<file path="config.mk">
export PLATFORM = asap7
export DESIGN_NAME = params_reporter_flat
export DESIGN_NICKNAME = d
export VERILOG_FILES = /design/src/rtl/params_pkg.sv /design/src/rtl/params_reporter_if.sv /design/src/rtl/params_frame_rom.sv /design/src/rtl/params_reporter.sv /design/src/flat_wrapper.sv
export SDC_FILE = /design/constraint.sdc
export NUM_CORES = 1
export LEC_CHECK = 0
export BUFFER_PORTS_ARGS = -buffer_cell BUFx2_ASAP7_75t_R
export CAP_MARGIN = 20
export CORE_AREA = 2.5 2.5 6.6 6.8
export CORNER = WC
export CTS_BUF_LIST = BUFx8_ASAP7_75t_R
export CTS_CLUSTER_DIAMETER = 40
export DETAILED_ROUTE_END_ITERATION = 10
export DIE_AREA = 0 0 9.1 9.3
export MAX_ROUTING_LAYER = M5
export PLACE_DENSITY = 0.68
export REMOVE_ABC_BUFFERS = 1
export SLEW_MARGIN = 15
export SYNTH_ARGS = -nofsm -noshare
export SYNTH_HDL_FRONTEND = slang
export SYNTH_SLANG_ARGS = --single-unit
</file>
<file path="constraint.sdc">
# times in ps, capacitances in fF
create_clock -name clk_i -period 550 [get_ports clk_i]
set_input_delay 55 -clock clk_i [delete_from_list [all_inputs] [get_ports clk_i]]
set_output_delay 55 -clock clk_i [all_outputs]
set_load 2 [all_outputs]
</file>
<file path="src/rtl/params_pkg.sv">
`default_nettype none
// ============================================================================
//  Module      : params_pkg
//  Description : Shared constants, FSM state type and helpers for the
//                parameter reporter.
//  Revision    : 1.0 - initial release
// ============================================================================
package params_pkg;

    localparam logic [7:0] c_header       = 8'hA5;
    localparam int         c_flag_boo_bit = 0;
    localparam int         c_flag_log_bit = 1;
    localparam int         c_flag_rea_bit = 2;

    typedef enum logic [1:0] {
        ST_IDLE = 2'd0,
        ST_SEND = 2'd1,
        ST_DONE = 2'd2
    } state_t;

    function automatic int ceil_bytes(input int width);
        return (width + 7) / 8;
    endfunction

    function automatic logic [7:0] flag_byte(input logic boo, input logic lg, input logic rea_nz);
        logic [7:0] f;
        f                 = 8'h00;
        f[c_flag_boo_bit] = boo;
        f[c_flag_log_bit] = lg;
        f[c_flag_rea_bit] = rea_nz;
        return f;
    endfunction

endpackage
`default_nettype wire

</file>
<file path="src/rtl/params_reporter_if.sv">
`default_nettype none
// ============================================================================
//  Module      : params_reporter_if
//  Description : Start/handshake/status bundle between the reporter and its sink.
//  Revision    : 1.0 - initial release
// ============================================================================
interface params_reporter_if;
    logic       start_i;
    logic       ready_i;
    logic [7:0] data_o;
    logic       valid_o;
    logic       busy_o;
    logic       done_o;
    logic       ok_o;

    modport master (
        output start_i, ready_i,
        input  data_o, valid_o, busy_o, done_o, ok_o
    );

    modport slave (
        input  start_i, ready_i,
        output data_o, valid_o, busy_o, done_o, ok_o
    );
endinterface
`default_nettype wire

</file>
<file path="src/rtl/params_frame_rom.sv">
`default_nettype none
// ============================================================================
//  Module      : params_frame_rom
//  Description : Combinational map from frame index to frame byte, built
//                entirely from the reported parameters.
//  Revision    : 1.0 - initial release
// ============================================================================
module params_frame_rom
    import params_pkg::*;
#(
    parameter int                    BOO     = 1,
    parameter int                    INT_W   = 16,
    parameter logic [INT_W-1:0]      INT     = INT_W'(1),
    parameter logic                  LOG     = 1'b1,
    parameter int                    VW      = 8,
    parameter logic [VW-1:0]         VEC     = '0,
    parameter int                    STR_LEN = 4,
    parameter logic [STR_LEN*8-1:0]  STR     = "ABCD",
    parameter real                   REA     = 1.0,
    parameter int                    IDX_W   = 4
) (
    input  wire logic [IDX_W-1:0] i_idx,
    output logic      [7:0]       o_byte
);

    localparam int          c_ni       = ceil_bytes(INT_W);
    localparam int          c_nv       = ceil_bytes(VW);
    localparam int          c_len_data = 2 + c_ni + c_nv + STR_LEN;
    localparam int          c_depth    = 1 << IDX_W;
    localparam logic [63:0] c_int64    = 64'(INT);
    localparam logic [63:0] c_vec64    = 64'(VEC);
    localparam logic [7:0]  c_flags    = flag_byte(BOO != 0, LOG, REA != 0.0);

    logic [7:0] w_rom [c_depth];

    // Table spans the full index range so any counter value reads a defined byte.
    for (genvar g = 0; g < c_depth; g++) begin : g_rom
        if (g == 0) begin : g_hdr
            assign w_rom[g] = c_header;
        end else if (g == 1) begin : g_flags
            assign w_rom[g] = c_flags;
        end else if (g < 2 + c_ni) begin : g_int
            assign w_rom[g] = c_int64[(g-2)*8 +: 8];
        end else if (g < 2 + c_ni + c_nv) begin : g_vec
            assign w_rom[g] = c_vec64[(g-2-c_ni)*8 +: 8];
        end else if (g < c_len_data) begin : g_str
            // First character sits in the most significant byte of STR.
            assign w_rom[g] = STR[(c_len_data-1-g)*8 +: 8];
        end else begin : g_pad
            assign w_rom[g] = 8'h00;
        end
    end

    assign o_byte = w_rom[i_idx];

endmodule
`default_nettype wire

</file>
<file path="src/rtl/params_reporter.sv">
`default_nettype none
// ============================================================================
//  Module      : params_reporter
//  Description : Streams a byte frame describing its parameters on request.
//                Define PARAMS_CHECKSUM_EN to append an XOR checksum byte.
//  Revision    : 1.0 - initial release
// ============================================================================
module params_reporter
    import params_pkg::*;
#(
    parameter int                    BOO     = 1,
    parameter int                    INT_W   = 16,
    parameter logic [INT_W-1:0]      INT     = INT_W'(1),
    parameter logic                  LOG     = 1'b1,
    parameter int                    VW      = 8,
    parameter logic [VW-1:0]         VEC     = '0,
    parameter int                    STR_LEN = 4,
    parameter logic [STR_LEN*8-1:0]  STR     = "ABCD",
    parameter real                   REA     = 1.0
) (
    input  wire logic         clk_i,
    input  wire logic         rst_i,
    params_reporter_if.slave  bus
);

    localparam int c_len_data = 2 + ceil_bytes(INT_W) + ceil_bytes(VW) + STR_LEN;
`ifdef PARAMS_CHECKSUM_EN
    localparam int c_len = c_len_data + 1;
`else
    localparam int c_len = c_len_data;
`endif
    localparam int                 c_idx_w = $clog2(c_len + 1);
    localparam logic [c_idx_w-1:0] c_last  = c_idx_w'(c_len - 1);

    state_t             r_state;
    state_t             w_next;
    logic [c_idx_w-1:0] r_idx;
    logic [7:0]         w_rom_byte;
    logic [7:0]         w_byte;
    logic               w_accept;
    logic               w_last;

    params_frame_rom #(
        .BOO     (BOO),
        .INT_W   (INT_W),
        .INT     (INT),
        .LOG     (LOG),
        .VW      (VW),
        .VEC     (VEC),
        .STR_LEN (STR_LEN),
        .STR     (STR),
        .REA     (REA),
        .IDX_W   (c_idx_w)
    ) u_rom (
        .i_idx  (r_idx),
        .o_byte (w_rom_byte)
    );

    assign w_accept = (r_state == ST_SEND) && bus.ready_i;
    assign w_last   = (r_idx == c_last);

    always_ff @(posedge clk_i) begin
        if (rst_i) begin
            r_state <= ST_IDLE;
        end else begin
            r_state <= w_next;
        end
    end

    // Index returns to zero on the final acceptance, so it never passes c_last.
    always_ff @(posedge clk_i) begin
        if (rst_i) begin
            r_idx <= '0;
        end else if (w_accept) begin
            r_idx <= w_last ? '0 : r_idx + 1'b1;
        end
    end

`ifdef PARAMS_CHECKSUM_EN
    logic [7:0] r_csum;

    always_ff @(posedge clk_i) begin
        if (rst_i || (r_state == ST_IDLE)) begin
            r_csum <= 8'h00;
        end else if (w_accept) begin
            r_csum <= r_csum ^ w_byte;
        end
    end

    assign w_byte = w_last ? r_csum : w_rom_byte;
`else
    assign w_byte = w_rom_byte;
`endif

    always_comb begin
        w_next = r_state;
        case (r_state)
            ST_IDLE: if (bus.start_i)         w_next = ST_SEND;
            ST_SEND: if (w_accept && w_last)  w_next = ST_DONE;
            ST_DONE:                          w_next = ST_IDLE;
            default:                          w_next = ST_IDLE;
        endcase
    end

    always_comb begin
        bus.valid_o = 1'b0;
        bus.busy_o  = 1'b0;
        bus.done_o  = 1'b0;
        bus.data_o  = 8'h00;
        case (r_state)
            ST_SEND: begin
                bus.valid_o = 1'b1;
                bus.busy_o  = 1'b1;
                bus.data_o  = w_byte;
            end
            ST_DONE: begin
                bus.busy_o  = 1'b1;
                bus.done_o  = 1'b1;
            end
            default: ;
        endcase
    end

    assign bus.ok_o = (BOO != 0) && (INT != '0);

endmodule
`default_nettype wire

</file>
<file path="src/flat_wrapper.sv">
// flat-port wrapper written by rule: the top's interface ports become plain ports
module params_reporter_flat import params_pkg::*;
#(
    parameter int                    BOO     = 1,
    parameter int                    INT_W   = 16,
    parameter logic [INT_W-1:0]      INT     = INT_W'(1),
    parameter logic                  LOG     = 1'b1,
    parameter int                    VW      = 8,
    parameter logic [VW-1:0]         VEC     = '0,
    parameter int                    STR_LEN = 4,
    parameter logic [STR_LEN*8-1:0]  STR     = "    ",
    parameter real                   REA     = 1.0
)
  (clk_i, rst_i, bus_start_i, bus_ready_i, bus_data_o, bus_valid_o, bus_busy_o, bus_done_o, bus_ok_o);
  params_reporter_if bus_i ();
  input  wire logic clk_i;
  input  wire logic rst_i;
  input wire logic [$bits(bus_i.start_i)-1:0] bus_start_i;
  input wire logic [$bits(bus_i.ready_i)-1:0] bus_ready_i;
  output wire logic [$bits(bus_i.data_o)-1:0] bus_data_o;
  output wire logic [$bits(bus_i.valid_o)-1:0] bus_valid_o;
  output wire logic [$bits(bus_i.busy_o)-1:0] bus_busy_o;
  output wire logic [$bits(bus_i.done_o)-1:0] bus_done_o;
  output wire logic [$bits(bus_i.ok_o)-1:0] bus_ok_o;
  assign bus_i.start_i = bus_start_i;
  assign bus_i.ready_i = bus_ready_i;
  assign bus_data_o = bus_i.data_o;
  assign bus_valid_o = bus_i.valid_o;
  assign bus_busy_o = bus_i.busy_o;
  assign bus_done_o = bus_i.done_o;
  assign bus_ok_o = bus_i.ok_o;
  params_reporter #(.BOO(BOO), .INT_W(INT_W), .INT(INT), .LOG(LOG), .VW(VW), .VEC(VEC), .STR_LEN(STR_LEN), .STR(STR), .REA(REA)) u_core (.clk_i(clk_i), .rst_i(rst_i), .bus(bus_i));
endmodule
</file>
# ---- Word-level counts from Yosys, hierarchy flattened
# Memories as Yosys holds them, arrays and structs flattened.
# Cells that the tools add are included.
dict set report totals {
  ff_bits 6
  rom_bits 128
  in_bits 4
  out_inout_bits 12
  mem_count 1
}
dict set report classes {
  n_addsub 1
  magnitude_cmp 1
  eq_ne 5
  n_mux 10
  n_bitwise 1
  n_reduce_logical 5
}
# name words width rd rd_clocked_by_memory_dff write_ports line
set memory_table {}
lappend memory_table {{(no name shown)} 16 8 1 0 0 params_frame_rom.sv:54} ;# assign o_byte = w_rom[i_idx];
# op n
set ops {}
lappend ops {{2-to-1 mux 8 bit} 3}
lappend ops {{greater-or-equal comparator 5 bit, second input constant} 1}
lappend ops {{inverter 4 -> 5 bit} 1}
lappend ops {{adder 4 x 1 -> 4 bit, second input constant} 1}
lappend ops {{== test 4 bit, second input constant} 1}
lappend ops {{2-to-1 mux 2 bit} 2}
lappend ops {{2-to-1 mux 4 bit} 1}
lappend ops {{!= test 2 bit, second input constant} 2}
lappend ops {{case mux 2 bit (2 select lines)} 1}
lappend ops {{2-to-1 mux 1 bit} 3}
lappend ops {{== test 2 x 1 -> 1 bit, second input constant} 1}
lappend ops {{== test 2 bit, second input constant} 1}
lappend ops {{logical AND 1 bit} 2}
lappend ops {{logical NOT 2 bit} 1}
lappend ops {{AND reduction 2 bit} 1}
lappend ops {{OR reduction 2 bit} 1}

# ---- Longest topological paths before layout
# Gate-level depths: netlist of run 1.
dict set report depth {
  ltp_word 5
  ltp_mapped 5
  depth_no_buf 4
}

# ---- Cells and area by module
# A second synthesis of run 1 with hierarchy kept.
dict set report unflattened {
  cells_unflattened 65
  area_unflattened_um2 7.290
}
# mod instances cells_per_inst area_each_um2 seq_area_each_um2
set by_module_without_submodules {}
lappend by_module_without_submodules {params_reporter 1 51 5.934 1.750}
lappend by_module_without_submodules {params_frame_rom 1 14 1.356 0.000}

# ---- Worst setup path before layout of run 1
# No wires, ideal clock.
dict set report synth_timing {
  path_kind {reg2out}
  from {reg u_core.r_state[0]}
  to {out bus_data_o[1]}
  t_arrival_ps 280.7
  required_time_ps 495.0
  setup_slack_ps 214.3
  path_stages_with_launch 6
  n_path_buf 1
  cell_sequence {DFFHQNx1 > INVx1 > AND2x4 > AND4x1 > BUFx3 > AND2x2}
}
dict set report synth_between {
  elab_chain_len 2
}
# item line
set synth_lines {}
lappend synth_lines {{start: declaration} params_reporter.sv:35} ;# state_t r_state;
lappend synth_lines {{start signal: assignment} params_reporter.sv:66} ;# r_state <= w_next;
lappend synth_lines {{== test 2 x 1 -> 1 bit} params_reporter.sv:110} ;# case (r_state)
lappend synth_lines {{2-to-1 mux 8 bit} params_reporter.sv:110}
lappend synth_lines {{end: declaration} flat_wrapper.sv:20} ;# output wire logic [$bits(bus_i.data_o)-1:0] bus_data_o;
# No other way between the ends.

# ---- Worst setup path after layout of run 1
dict set report layout_timing {
  from {reg u_core.r_state[0]}
  to {out bus_data_o[7]}
}
# Same word-level chain as after synthesis.

==> results of run 1 <==
[sequential cells by signal, indices dropped and copies added (netlist names)]
signal and count:
u_core.r_idx 4, u_core.r_state 2
[routing by layer]
metal | global-route usage | wire length (um) | vias to the layer above
M1 | - | - | 188
M3 | 0.0325 | 50 | 35
M6 | - | 0 | 0
M5 | 0.0186 | 14 | 0
M7 | - | 0 | -
M2 | 0.0323 | 37 | 200
M4 | 0.00893 | 17 | 12
[cell families after synthesis]
family / Yosys count / synth area share
compound gates: 7 / 0.139
xor+xnor: 1 / 0.0259
buf+inv: 15 / 0.169
flops: 6 / 0.282
other cells: 2 / 0.0141
simple gates: 23 / 0.369
[final cells by class]
cell class / instances / share of cell area
inverters: 6 / 0.0341
flip-flops and latches: 6 / 0.227
tie cells: 4 / 0.0227
multi-input cells: 31 / 0.430
well taps: 30 / 0.114
clock buffers: 3 / 0.0682
repair buffers: 11 / 0.104
[synth_stat cells (2+ instances only)]
cell      instances
AND2x2            4
AND2x4            2
AND3x1            2
AND4x1            5
AOI21x1           2
BUFx2             6
DFFHQNx1          6
INVx1             6
NAND2x1           2
OAI21x1           2
OR2x2             2
OR3x1             2
OR4x1             2
[worst min-delay path by stage]
stage | start | to | cells after the start
6_report | rst_i | u_core.r_idx[0] | 2
3_5_place_dp | rst_i | u_core.r_idx[0] | 2
2_1_floorplan | rst_i | u_core.r_idx[0] | 1
3_3_place_gp | rst_i | u_core.r_idx[0] | 2
4_1_cts | rst_i | u_core.r_idx[0] | 2
5_1_grt | rst_i | u_core.r_idx[0] | 2
[per-stage QoR]
step / worst slack [ps] / utilization
4_1_cts: 131 / 0.469
2_1_floorplan: 217 / -
5_1_grt: 120 / 0.469
3_5_place_dp: 196 / 0.437
3_3_place_gp: 199 / 0.437
6_report: 132 / 0.469
[power breakdown]
part | switching, mW | internal (mW)
logic | 0.00265 | 0.00270
clock network | 0.00406 | 0.0144
registers | 0.000604 | 0.0106
total | 0.00731 | 0.0277
[critical path, cell delays in order, from the launching register on]
cell and delay (ps):
DFFHQNx1 106, INVx1 37, AND2x4 39, AND4x1 56, AND2x2 35, BUFx2 31
==> flow_metrics.py, run 1 <==
metrics = {
    "grt": {
        "grt_use_total": 0.0242,
        "grt_max_degree": 10,
        "grt_pass1_vias": 431,
        "gr-total-overflow": 0,
        "grt_pass1_wl_um": 196,
    },
    "setup_path": {
        "worstPathRequired_ps": 495,
        "worst-path-max-fanout": 7,
        "crit-reg2reg-capture": "u_core.r_idx[2]",
        "r2r-start": "u_core.r_idx[0]",
        "cp-end-kind": "output port",
        "crit_end": "bus_data_o[7]",
        "worstRegToRegCells": 4,
        "critPathKind": "flop to output port",
        "r2r_slack_ps": 212,
        "critPathLaunch": "u_core.r_state[0]",
        "crit_arrival_ps": 363,
        "worst_setup_path_start_kind": "flop",
    },
    "cts": {
        "clk_latency_ps": 58,
        "cts_tree": "built",
        "cts_max_path_buffers": 2,
        "hold_buffers": 0,
        "cts_resized": 0,
        "clock-root-buffer": "BUFx8",
        "numClockSinks": 6,
        "clkTransAtPathRegs_ps": 14,
        "htreeDepth": 1,
        "cts_made_buffers": 3,
        "cts_setup_buffers": 0,
    },
    "sta": {
        "period_share": 0.760,
        "slew_violations": 0,
        "setup_violations": 0,
        "skew_ps": 0.963,
        "slew_headroom": 0.673,
        "hold_viol": 0,
        "rsz0062_at_grt": "false",
        "tightest_slew_ps": 105,
        "max_freq_mhz": 2390,
        "worst_hold_slack_ps": 11.4,
        "fin_tns_setup_ps": 0,
        "period_minus_slack_ps": 418,
    },
    "status": {
        "outcome": "finished, final reports clean",
    },
    "yosys": {
        "ys.warnings.count": 1,
        "yosysSeqAreaShare": 0.282,
        "synth_area_leader_cell": "DFFHQNx1",
        "syn_area_um2": 6.20,
        "syn-mean-instance-area_um2": 0.115,
        "synth_area_leaders": "DFFHQNx1, AND4x1, BUFx2, AND2x2, AND2x4",
        "synth_top_area_frac": 0.282,
        "synthCells": 54,
        "synth.distinct_cells": 24,
        "synthFlopType": "DFFHQNx1",
        "ys_ff_latch": 6,
        "async_flop_share": 0,
    },
    "power": {
        "p_leak_nw": 95.8,
        "p_total_mw": 0.0351,
        "power_density_nw_per_um2": 4560,
        "max-vdd-ir-drop_v": 0.000984,
    },
    "final_layout": {
        "drive_gt1_frac": 0.410,
        "layout_common_cells": "BUFx2, INVx1, DFFHQNx1",
        "antenna_cells": 0,
        "fin_area_um2": 7.70,
        "area_growth_syn_to_layout_pct": 24.2,
        "regArea_um2": 1.75,
        "layout.nets": 67,
        "finalNonFillerCells": 91,
        "num-fill-cells": 99,
        "multi_input_area_um2": 3.31,
        "final_common_cell": "BUFx2",
    },
    "placement": {
        "dp_hpwl_um": 104,
        "place.gp.congestion": 0.431,
        "io_buffer_count": 11,
        "dp_cells": 88,
        "place_area_um2": 7.17,
    },
    "floorplan": {
        "die_x_um": 9.10,
        "rows": 15,
        "ios": 16,
        "core_um2": 16.4,
        "dieHeight_um": 9.30,
        "die_area_um2": 84.6,
        "initial_core_util": 0.378,
    },
    "drt": {
        "dr.pass1.iters": 2,
        "antenna_left": 0,
        "drcViolationCount": 0,
        "routedWlPerCell_um": 1.32,
        "drt_iter0_drc": 17,
        "via_per_inst": 4.78,
        "vias": 435,
        "wl_um": 120,
    },
    "run": {
        "drv_cap": 0,
    },
    "min_path": {
        "holdCritPathClass": "input pin to flop",
    },
}
(Power assumes the default switching activity.)
==> run 2: changes to the inputs <==
--- a/config.mk
+++ b/config.mk
@@ -5,6 +5,7 @@
 export SDC_FILE = /design/constraint.sdc
 export NUM_CORES = 1
 export LEC_CHECK = 0
+export ABC_AREA = 1
 export BUFFER_PORTS_ARGS = -buffer_cell BUFx2_ASAP7_75t_R
 export CAP_MARGIN = 20
 export CORE_AREA = 2.5 2.5 6.6 6.8
==> constraint.sdc (replaced) <==
# times in ps, capacitances in fF
create_clock -name clk_i -period 394 [get_ports clk_i]
set_input_delay 39.4 -clock clk_i [delete_from_list [all_inputs] [get_ports clk_i]]
set_output_delay 39.4 -clock clk_i [all_outputs]
set_load 2 [all_outputs]
==> flow_metrics.py, run 2 <==
metrics = {
    "cts": {
        "clk_latency_ps": 58,
        "clkTransAtPathRegs_ps": 14,
        "hold_buffers": 0,
        "cts_tree": "built",
        "cts_made_buffers": 3,
        "cts_max_path_buffers": 2,
        "cts_setup_buffers": 0,
        "htreeDepth": 1,
        "clock-root-buffer": "BUFx8",
        "numClockSinks": 6,
        "cts_resized": 0,
    },
    "yosys": {
        "synth_commonest_cells": "INVx1, DFFHQNx1, NOR2x1",
        "yosysSeqAreaShare": 0.285,
        "synth_area_leaders": "DFFHQNx1, NOR2x1, AOI21x1, INVx1, NAND2x1",
        "ys.warnings.count": 1,
        "syn_area_um2": 6.14,
        "synth_area_leader_cell": "DFFHQNx1",
        "synthFlopType": "DFFHQNx1",
        "async_flop_share": 0,
        "synth_top_area_frac": 0.285,
        "synthCells": 55,
        "synth_most_common_cell": "INVx1",
        "syn-mean-instance-area_um2": 0.112,
        "synth.distinct_cells": 22,
        "ys_ff_latch": 6,
    },
    "drt": {
        "drt_iter0_drc": 17,
        "routedWlPerCell_um": 1.32,
        "antenna_left": 0,
        "wl_um": 127,
        "dr.pass1.iters": 2,
        "top_layer": "M5",
        "via_per_inst": 4.59,
        "wl_m4_um": 18,
        "vias": 441,
        "drcViolationCount": 0,
        "wl_m2_um": 37,
        "wl_m3_um": 57,
    },
    "floorplan": {
        "ios": 16,
        "core_um2": 16.4,
        "dieHeight_um": 9.30,
        "die_x_um": 9.10,
        "initial_core_util": 0.374,
        "rows": 15,
        "die_area_um2": 84.6,
    },
    "setup_path": {
        "crit_path_max_incr_delay_ps": 94,
        "worst-path-max-fanout": 7,
        "path_buf_inv": 2,
        "path_cells": "INVx3 -> NOR2x2 -> AND4x1 -> AND2x4 -> BUFx2",
        "path_delay_family": "simple AND/OR/NAND/NOR gates",
        "crit_arrival_ps": 336,
        "cp-end-kind": "output port",
        "critPathKind": "flop to output port",
        "worstPathRequired_ps": 355,
        "worst_setup_path_start_kind": "flop",
        "cp_slowest_cell": "DFFHQNx1",
    },
    "final_layout": {
        "multi_input_area_um2": 3.44,
        "regArea_um2": 1.75,
        "area_growth_syn_to_layout_pct": 30.4,
        "layout_common_cells": "BUFx2, INVx1, DFFHQNx1",
        "drive_gt1_frac": 0.379,
        "antenna_cells": 0,
        "regMostFlops": "u_core.r_idx",
        "layout.nets": 72,
        "largest_reg_flops": 4,
        "num-fill-cells": 97,
        "top_regs": "u_core.r_idx (4), u_core.r_state (2)",
        "final_common_cell": "BUFx2",
        "finalNonFillerCells": 96,
    },
    "grt": {
        "grt_pass1_wl_um": 197,
        "grt_max_degree": 8,
        "grt_use_total": 0.0251,
        "grt_pass1_vias": 465,
        "gr-total-overflow": 0,
    },
    "min_path": {
        "holdCritPathClass": "input pin to flop",
    },
    "sta": {
        "hold_viol": 0,
        "period_share": 0.952,
        "slew_violations": 0,
        "period_minus_slack_ps": 375,
        "slew_headroom": 0.741,
        "rsz0062_at_grt": "false",
        "setup_violations": 0,
        "max_freq_mhz": 2670,
        "tightest_slew_ps": 83.0,
        "fin_tns_setup_ps": 0,
        "skew_ps": 0.890,
    },
    "power": {
        "max-vdd-ir-drop_v": 0.00174,
        "power_density_nw_per_um2": 6250,
        "p_leak_nw": 94.4,
    },
    "placement": {
        "dp_hpwl_um": 115,
        "place.gp.congestion": 0.456,
        "dp_cells": 93,
        "io_buffer_count": 11,
    },
    "status": {
        "outcome": "finished, final reports clean",
    },
    "run": {
        "drv_cap": 0,
    },
}
[run 2: cell types whose count changed in the layout (fill, tap and decap cells not counted), sizes merged, moves of 2 or more]
cell   previous run  this run
AO21              0         3
AND2              6         3
AND4              5         3
OR4               2         0
NOR2              0         6
INV               6         9
NAND2             2         4
OA21              1         3
[run 2: where the power goes]
| group | switching, mW | internal (mW) | total [mW] |
|---|---|---|---|
| sequential | 0.000552 | 0.0149 | 0.0154 |
| clock | 0.00547 | 0.0201 | 0.0256 |
| combinational | 0.00489 | 0.00404 | 0.00900 |
[run 2: final cells by class]
| cell class | count | area share |
|---|---|---|
| repair buffers | 11 | 0.100 |
| clock buffers | 3 | 0.0656 |
| flip-flops and latches | 6 | 0.219 |
| well taps | 30 | 0.109 |
| multi-input cells | 33 | 0.430 |
| tie cells | 4 | 0.0219 |
| inverters | 9 | 0.0546 |
[run 2: kinds of logic after synthesis]
family,count (synthesis),share of synthesized area
simple gates,21,0.354
buf+inv,14,0.140
compound gates,12,0.207
flops,6,0.285
other cells,2,0.0143
[run 2: worst reg2reg max path, stage by stage (launching register included)]
cell,delay [ps]
DFFHQNx1,104
NAND2x1,44
NOR2x1,39
NAND2x1,35
OAI21x1,22
AOI21x1,20
[run 2: per-stage QoR]
stage,util,hold slack [ps],area [um^2],setup slack (ps),power [mW]
6_report,0.488,5.57,8.00,18.8,0.0500
5_1_grt,0.488,7.51,8.00,5.62,0.0516
4_1_cts,0.487,6.27,7.99,10.1,0.0504
3_5_place_dp,0.455,68.9,7.46,74.2,0.0249
3_3_place_gp,0.455,66.6,7.46,73.6,0.0248
2_1_floorplan,-,30.7,5.79,94.1,0.0222
[run 2: final timing paths]
kind / slack, ps / depth (start not counted) / from / endpoint
max: 19 / 5 / u_core.r_state[1] / bus_data_o[7]
min: 6 / 2 / rst_i / u_core.r_state[0]
max reg2reg: 111 / 5 / u_core.r_idx[0] / u_core.r_state[0]
min reg2reg: 127 / 2 / u_core.r_idx[2] / u_core.r_idx[2]
[run 2: routing by layer]
metal | global-route usage | vias up
M3 | 0.0354 | 25
M7 | - | -
M2 | 0.0315 | 215
M6 | - | 0
M5 | 0.0129 | 0
M4 | 0.0159 | 12
M1 | - | 189
==> run 3: changes to the inputs <==
--- a/config.mk
+++ b/config.mk
@@ -10,7 +10,6 @@
 export CAP_MARGIN = 20
 export CORE_AREA = 2.5 2.5 6.6 6.8
 export CORNER = WC
-export CTS_BUF_LIST = BUFx8_ASAP7_75t_R
 export CTS_CLUSTER_DIAMETER = 40
 export DETAILED_ROUTE_END_ITERATION = 10
 export DIE_AREA = 0 0 9.1 9.3
==> flow_metrics.py, run 3 (synthesized netlist as in run 2, its figures left out) <==
metrics = {
    "grt": {
        "grt_max_degree": 8,
        "grt_pass1_wl_um": 193,
        "grt_use_total": 0.0243,
        "gr-total-overflow": 0,
        "grt_pass1_vias": 467,
    },
    "drt": {
        "wl_m3_um": 57,
        "wl_m4_um": 18,
        "via_per_inst": 4.52,
        "routedWlPerCell_um": 1.30,
        "vias": 434,
        "drt_iter0_drc": 17,
        "drcViolationCount": 0,
        "wl_um": 125,
        "wl_m2_um": 36,
        "top_layer": "M5",
        "dr.pass1.iters": 2,
        "antenna_left": 0,
    },
    "sta": {
        "worst_hold_slack_ps": 9.70,
        "fin_tns_setup_ps": 0,
        "max_freq_mhz": 2650,
        "setup_violations": 0,
        "period_minus_slack_ps": 377,
        "hold_viol": 0,
        "skew_ps": 2.59,
        "slew_headroom": 0.758,
        "period_share": 0.958,
        "rsz0062_at_grt": "false",
        "tightest_slew_ps": 77.3,
        "slew_violations": 0,
    },
    "final_layout": {
        "largest_reg_flops": 4,
        "num-fill-cells": 103,
        "top_regs": "u_core.r_idx (4), u_core.r_state (2)",
        "final_common_cell": "BUFx2",
        "layout_common_cells": "BUFx2, INVx1, DFFHQNx1",
        "multi_input_area_um2": 3.44,
        "antenna_cells": 0,
        "regMostFlops": "u_core.r_idx",
        "regArea_um2": 1.75,
        "area_growth_syn_to_layout_pct": 25.2,
        "drive_gt1_frac": 0.364,
        "layout.nets": 72,
    },
    "setup_path": {
        "cp-end-kind": "output port",
        "crit-reg2reg-capture": "u_core.r_idx[1]",
        "r2r-start": "u_core.r_state[0]",
        "critPathKind": "flop to output port",
        "worst-path-max-fanout": 5,
        "r2r_slack_ps": 108,
        "worst_setup_path_start_kind": "flop",
        "worstPathRequired_ps": 355,
        "worstRegToRegCells": 4,
        "crit_arrival_ps": 338,
        "critPathLaunch": "u_core.r_idx[0]",
    },
    "power": {
        "power_frac_clock": 0.309,
        "combPwrFrac": 0.255,
        "p_leak_nw": 86.5,
        "power.internal_mw": 0.0248,
        "max-vdd-ir-drop_v": 0.00123,
        "power_density_nw_per_um2": 4580,
        "power_switching_share": 0.292,
        "seqPwrFrac": 0.436,
        "p_sw_mw": 0.0103,
    },
    "min_path": {
        "min_to": "u_core.r_state[0]",
        "hold_path_depth": 2,
        "min_from": "rst_i",
        "holdCritPathClass": "input pin to flop",
    },
    "cts": {
        "cts_max_path_buffers": 2,
        "clock-root-buffer": "BUFx2",
        "hold_buffers": 0,
        "clk_latency_ps": 52,
        "cts_made_buffers": 3,
        "htreeDepth": 1,
        "cts_tree": "built",
        "cts_resized": 0,
        "numClockSinks": 6,
        "cts_setup_buffers": 0,
        "clkTransAtPathRegs_ps": 20,
    },
    "status": {
        "outcome": "finished, final reports clean",
    },
    "floorplan": {
        "die_area_um2": 84.6,
        "rows": 15,
        "core_um2": 16.4,
        "initial_core_util": 0.374,
        "dieHeight_um": 9.30,
        "die_x_um": 9.10,
        "ios": 16,
    },
    "run": {
        "drv_cap": 0,
    },
    "placement": {
        "io_buffer_count": 11,
        "dp_hpwl_um": 115,
        "place.gp.congestion": 0.456,
    },
}
run 3: cell count changes in the layout (fill, tap and decap cells not counted):
| cell | delta |
|---|---|
| INVx1 | +1 |
| BUFx2 | +3 |
| INVx2 | -1 |
| BUFx8 | -3 |
run 3: worst max-delay path, cell delays in order, from the launching register on:
cell      delay [ps]
DFFHQNx1         102
INVx1             51
NAND2x1           43
AND4x2            56
BUFx2             33
run 3: how the worst max path moves through the flow:
stage / cells past startpoint / slack (ps) / endpoint
finish: 4 / 17 / bus_data_o[0]
detailed placement: 4 / 74 / bus_data_o[0]
global route: 4 / 2 / bus_data_o[0]
floorplan: 4 / 94 / bus_data_o[1]
global placement: 4 / 74 / bus_data_o[0]
CTS: 4 / 14 / bus_data_o[0]
run 3: final cells by class:
type / count / share of cell area
tie cells: 4 / 0.0228
repair buffers: 11 / 0.104
inverters: 9 / 0.0550
well taps: 30 / 0.114
clock buffers: 3 / 0.0285
flip-flops and latches: 6 / 0.228
multi-input cells: 33 / 0.448
run 3: routing by layer:
layer,track usage,up-vias
M2,0.0293,210
M5,0.0115,0
M3,0.0358,24
M7,-,-
M6,-,0
M1,-,189
M4,0.0159,11
run 3: metrics by stage:
stage | setup WS, ps | std cells | area (um^2) | total power, mW | utilization
after floorplan | 94.1 | 52 | 5.79 | 0.0222 | -
after global placement | 73.6 | 93 | 7.46 | 0.0248 | 0.455
after detailed placement | 74.2 | 93 | 7.46 | 0.0249 | 0.455
after CTS | 13.9 | 96 | 7.68 | 0.0355 | 0.468
after global routing | 1.56 | 96 | 7.68 | 0.0364 | 0.468
final | 16.7 | 96 | 7.68 | 0.0352 | 0.468
run 3: power groups by stage:
| stage | clock [mW] | sequential (mW) | combinational (mW) |
|---|---|---|---|
| global route | 0.0115 | 0.0154 | 0.00954 |
| floorplan | 0 | 0.0157 | 0.00652 |
| CTS | 0.0110 | 0.0153 | 0.00915 |
| global placement | 0 | 0.0157 | 0.00907 |
| finish | 0.0109 | 0.0153 | 0.00899 |
| detailed placement | 0 | 0.0157 | 0.00914 |
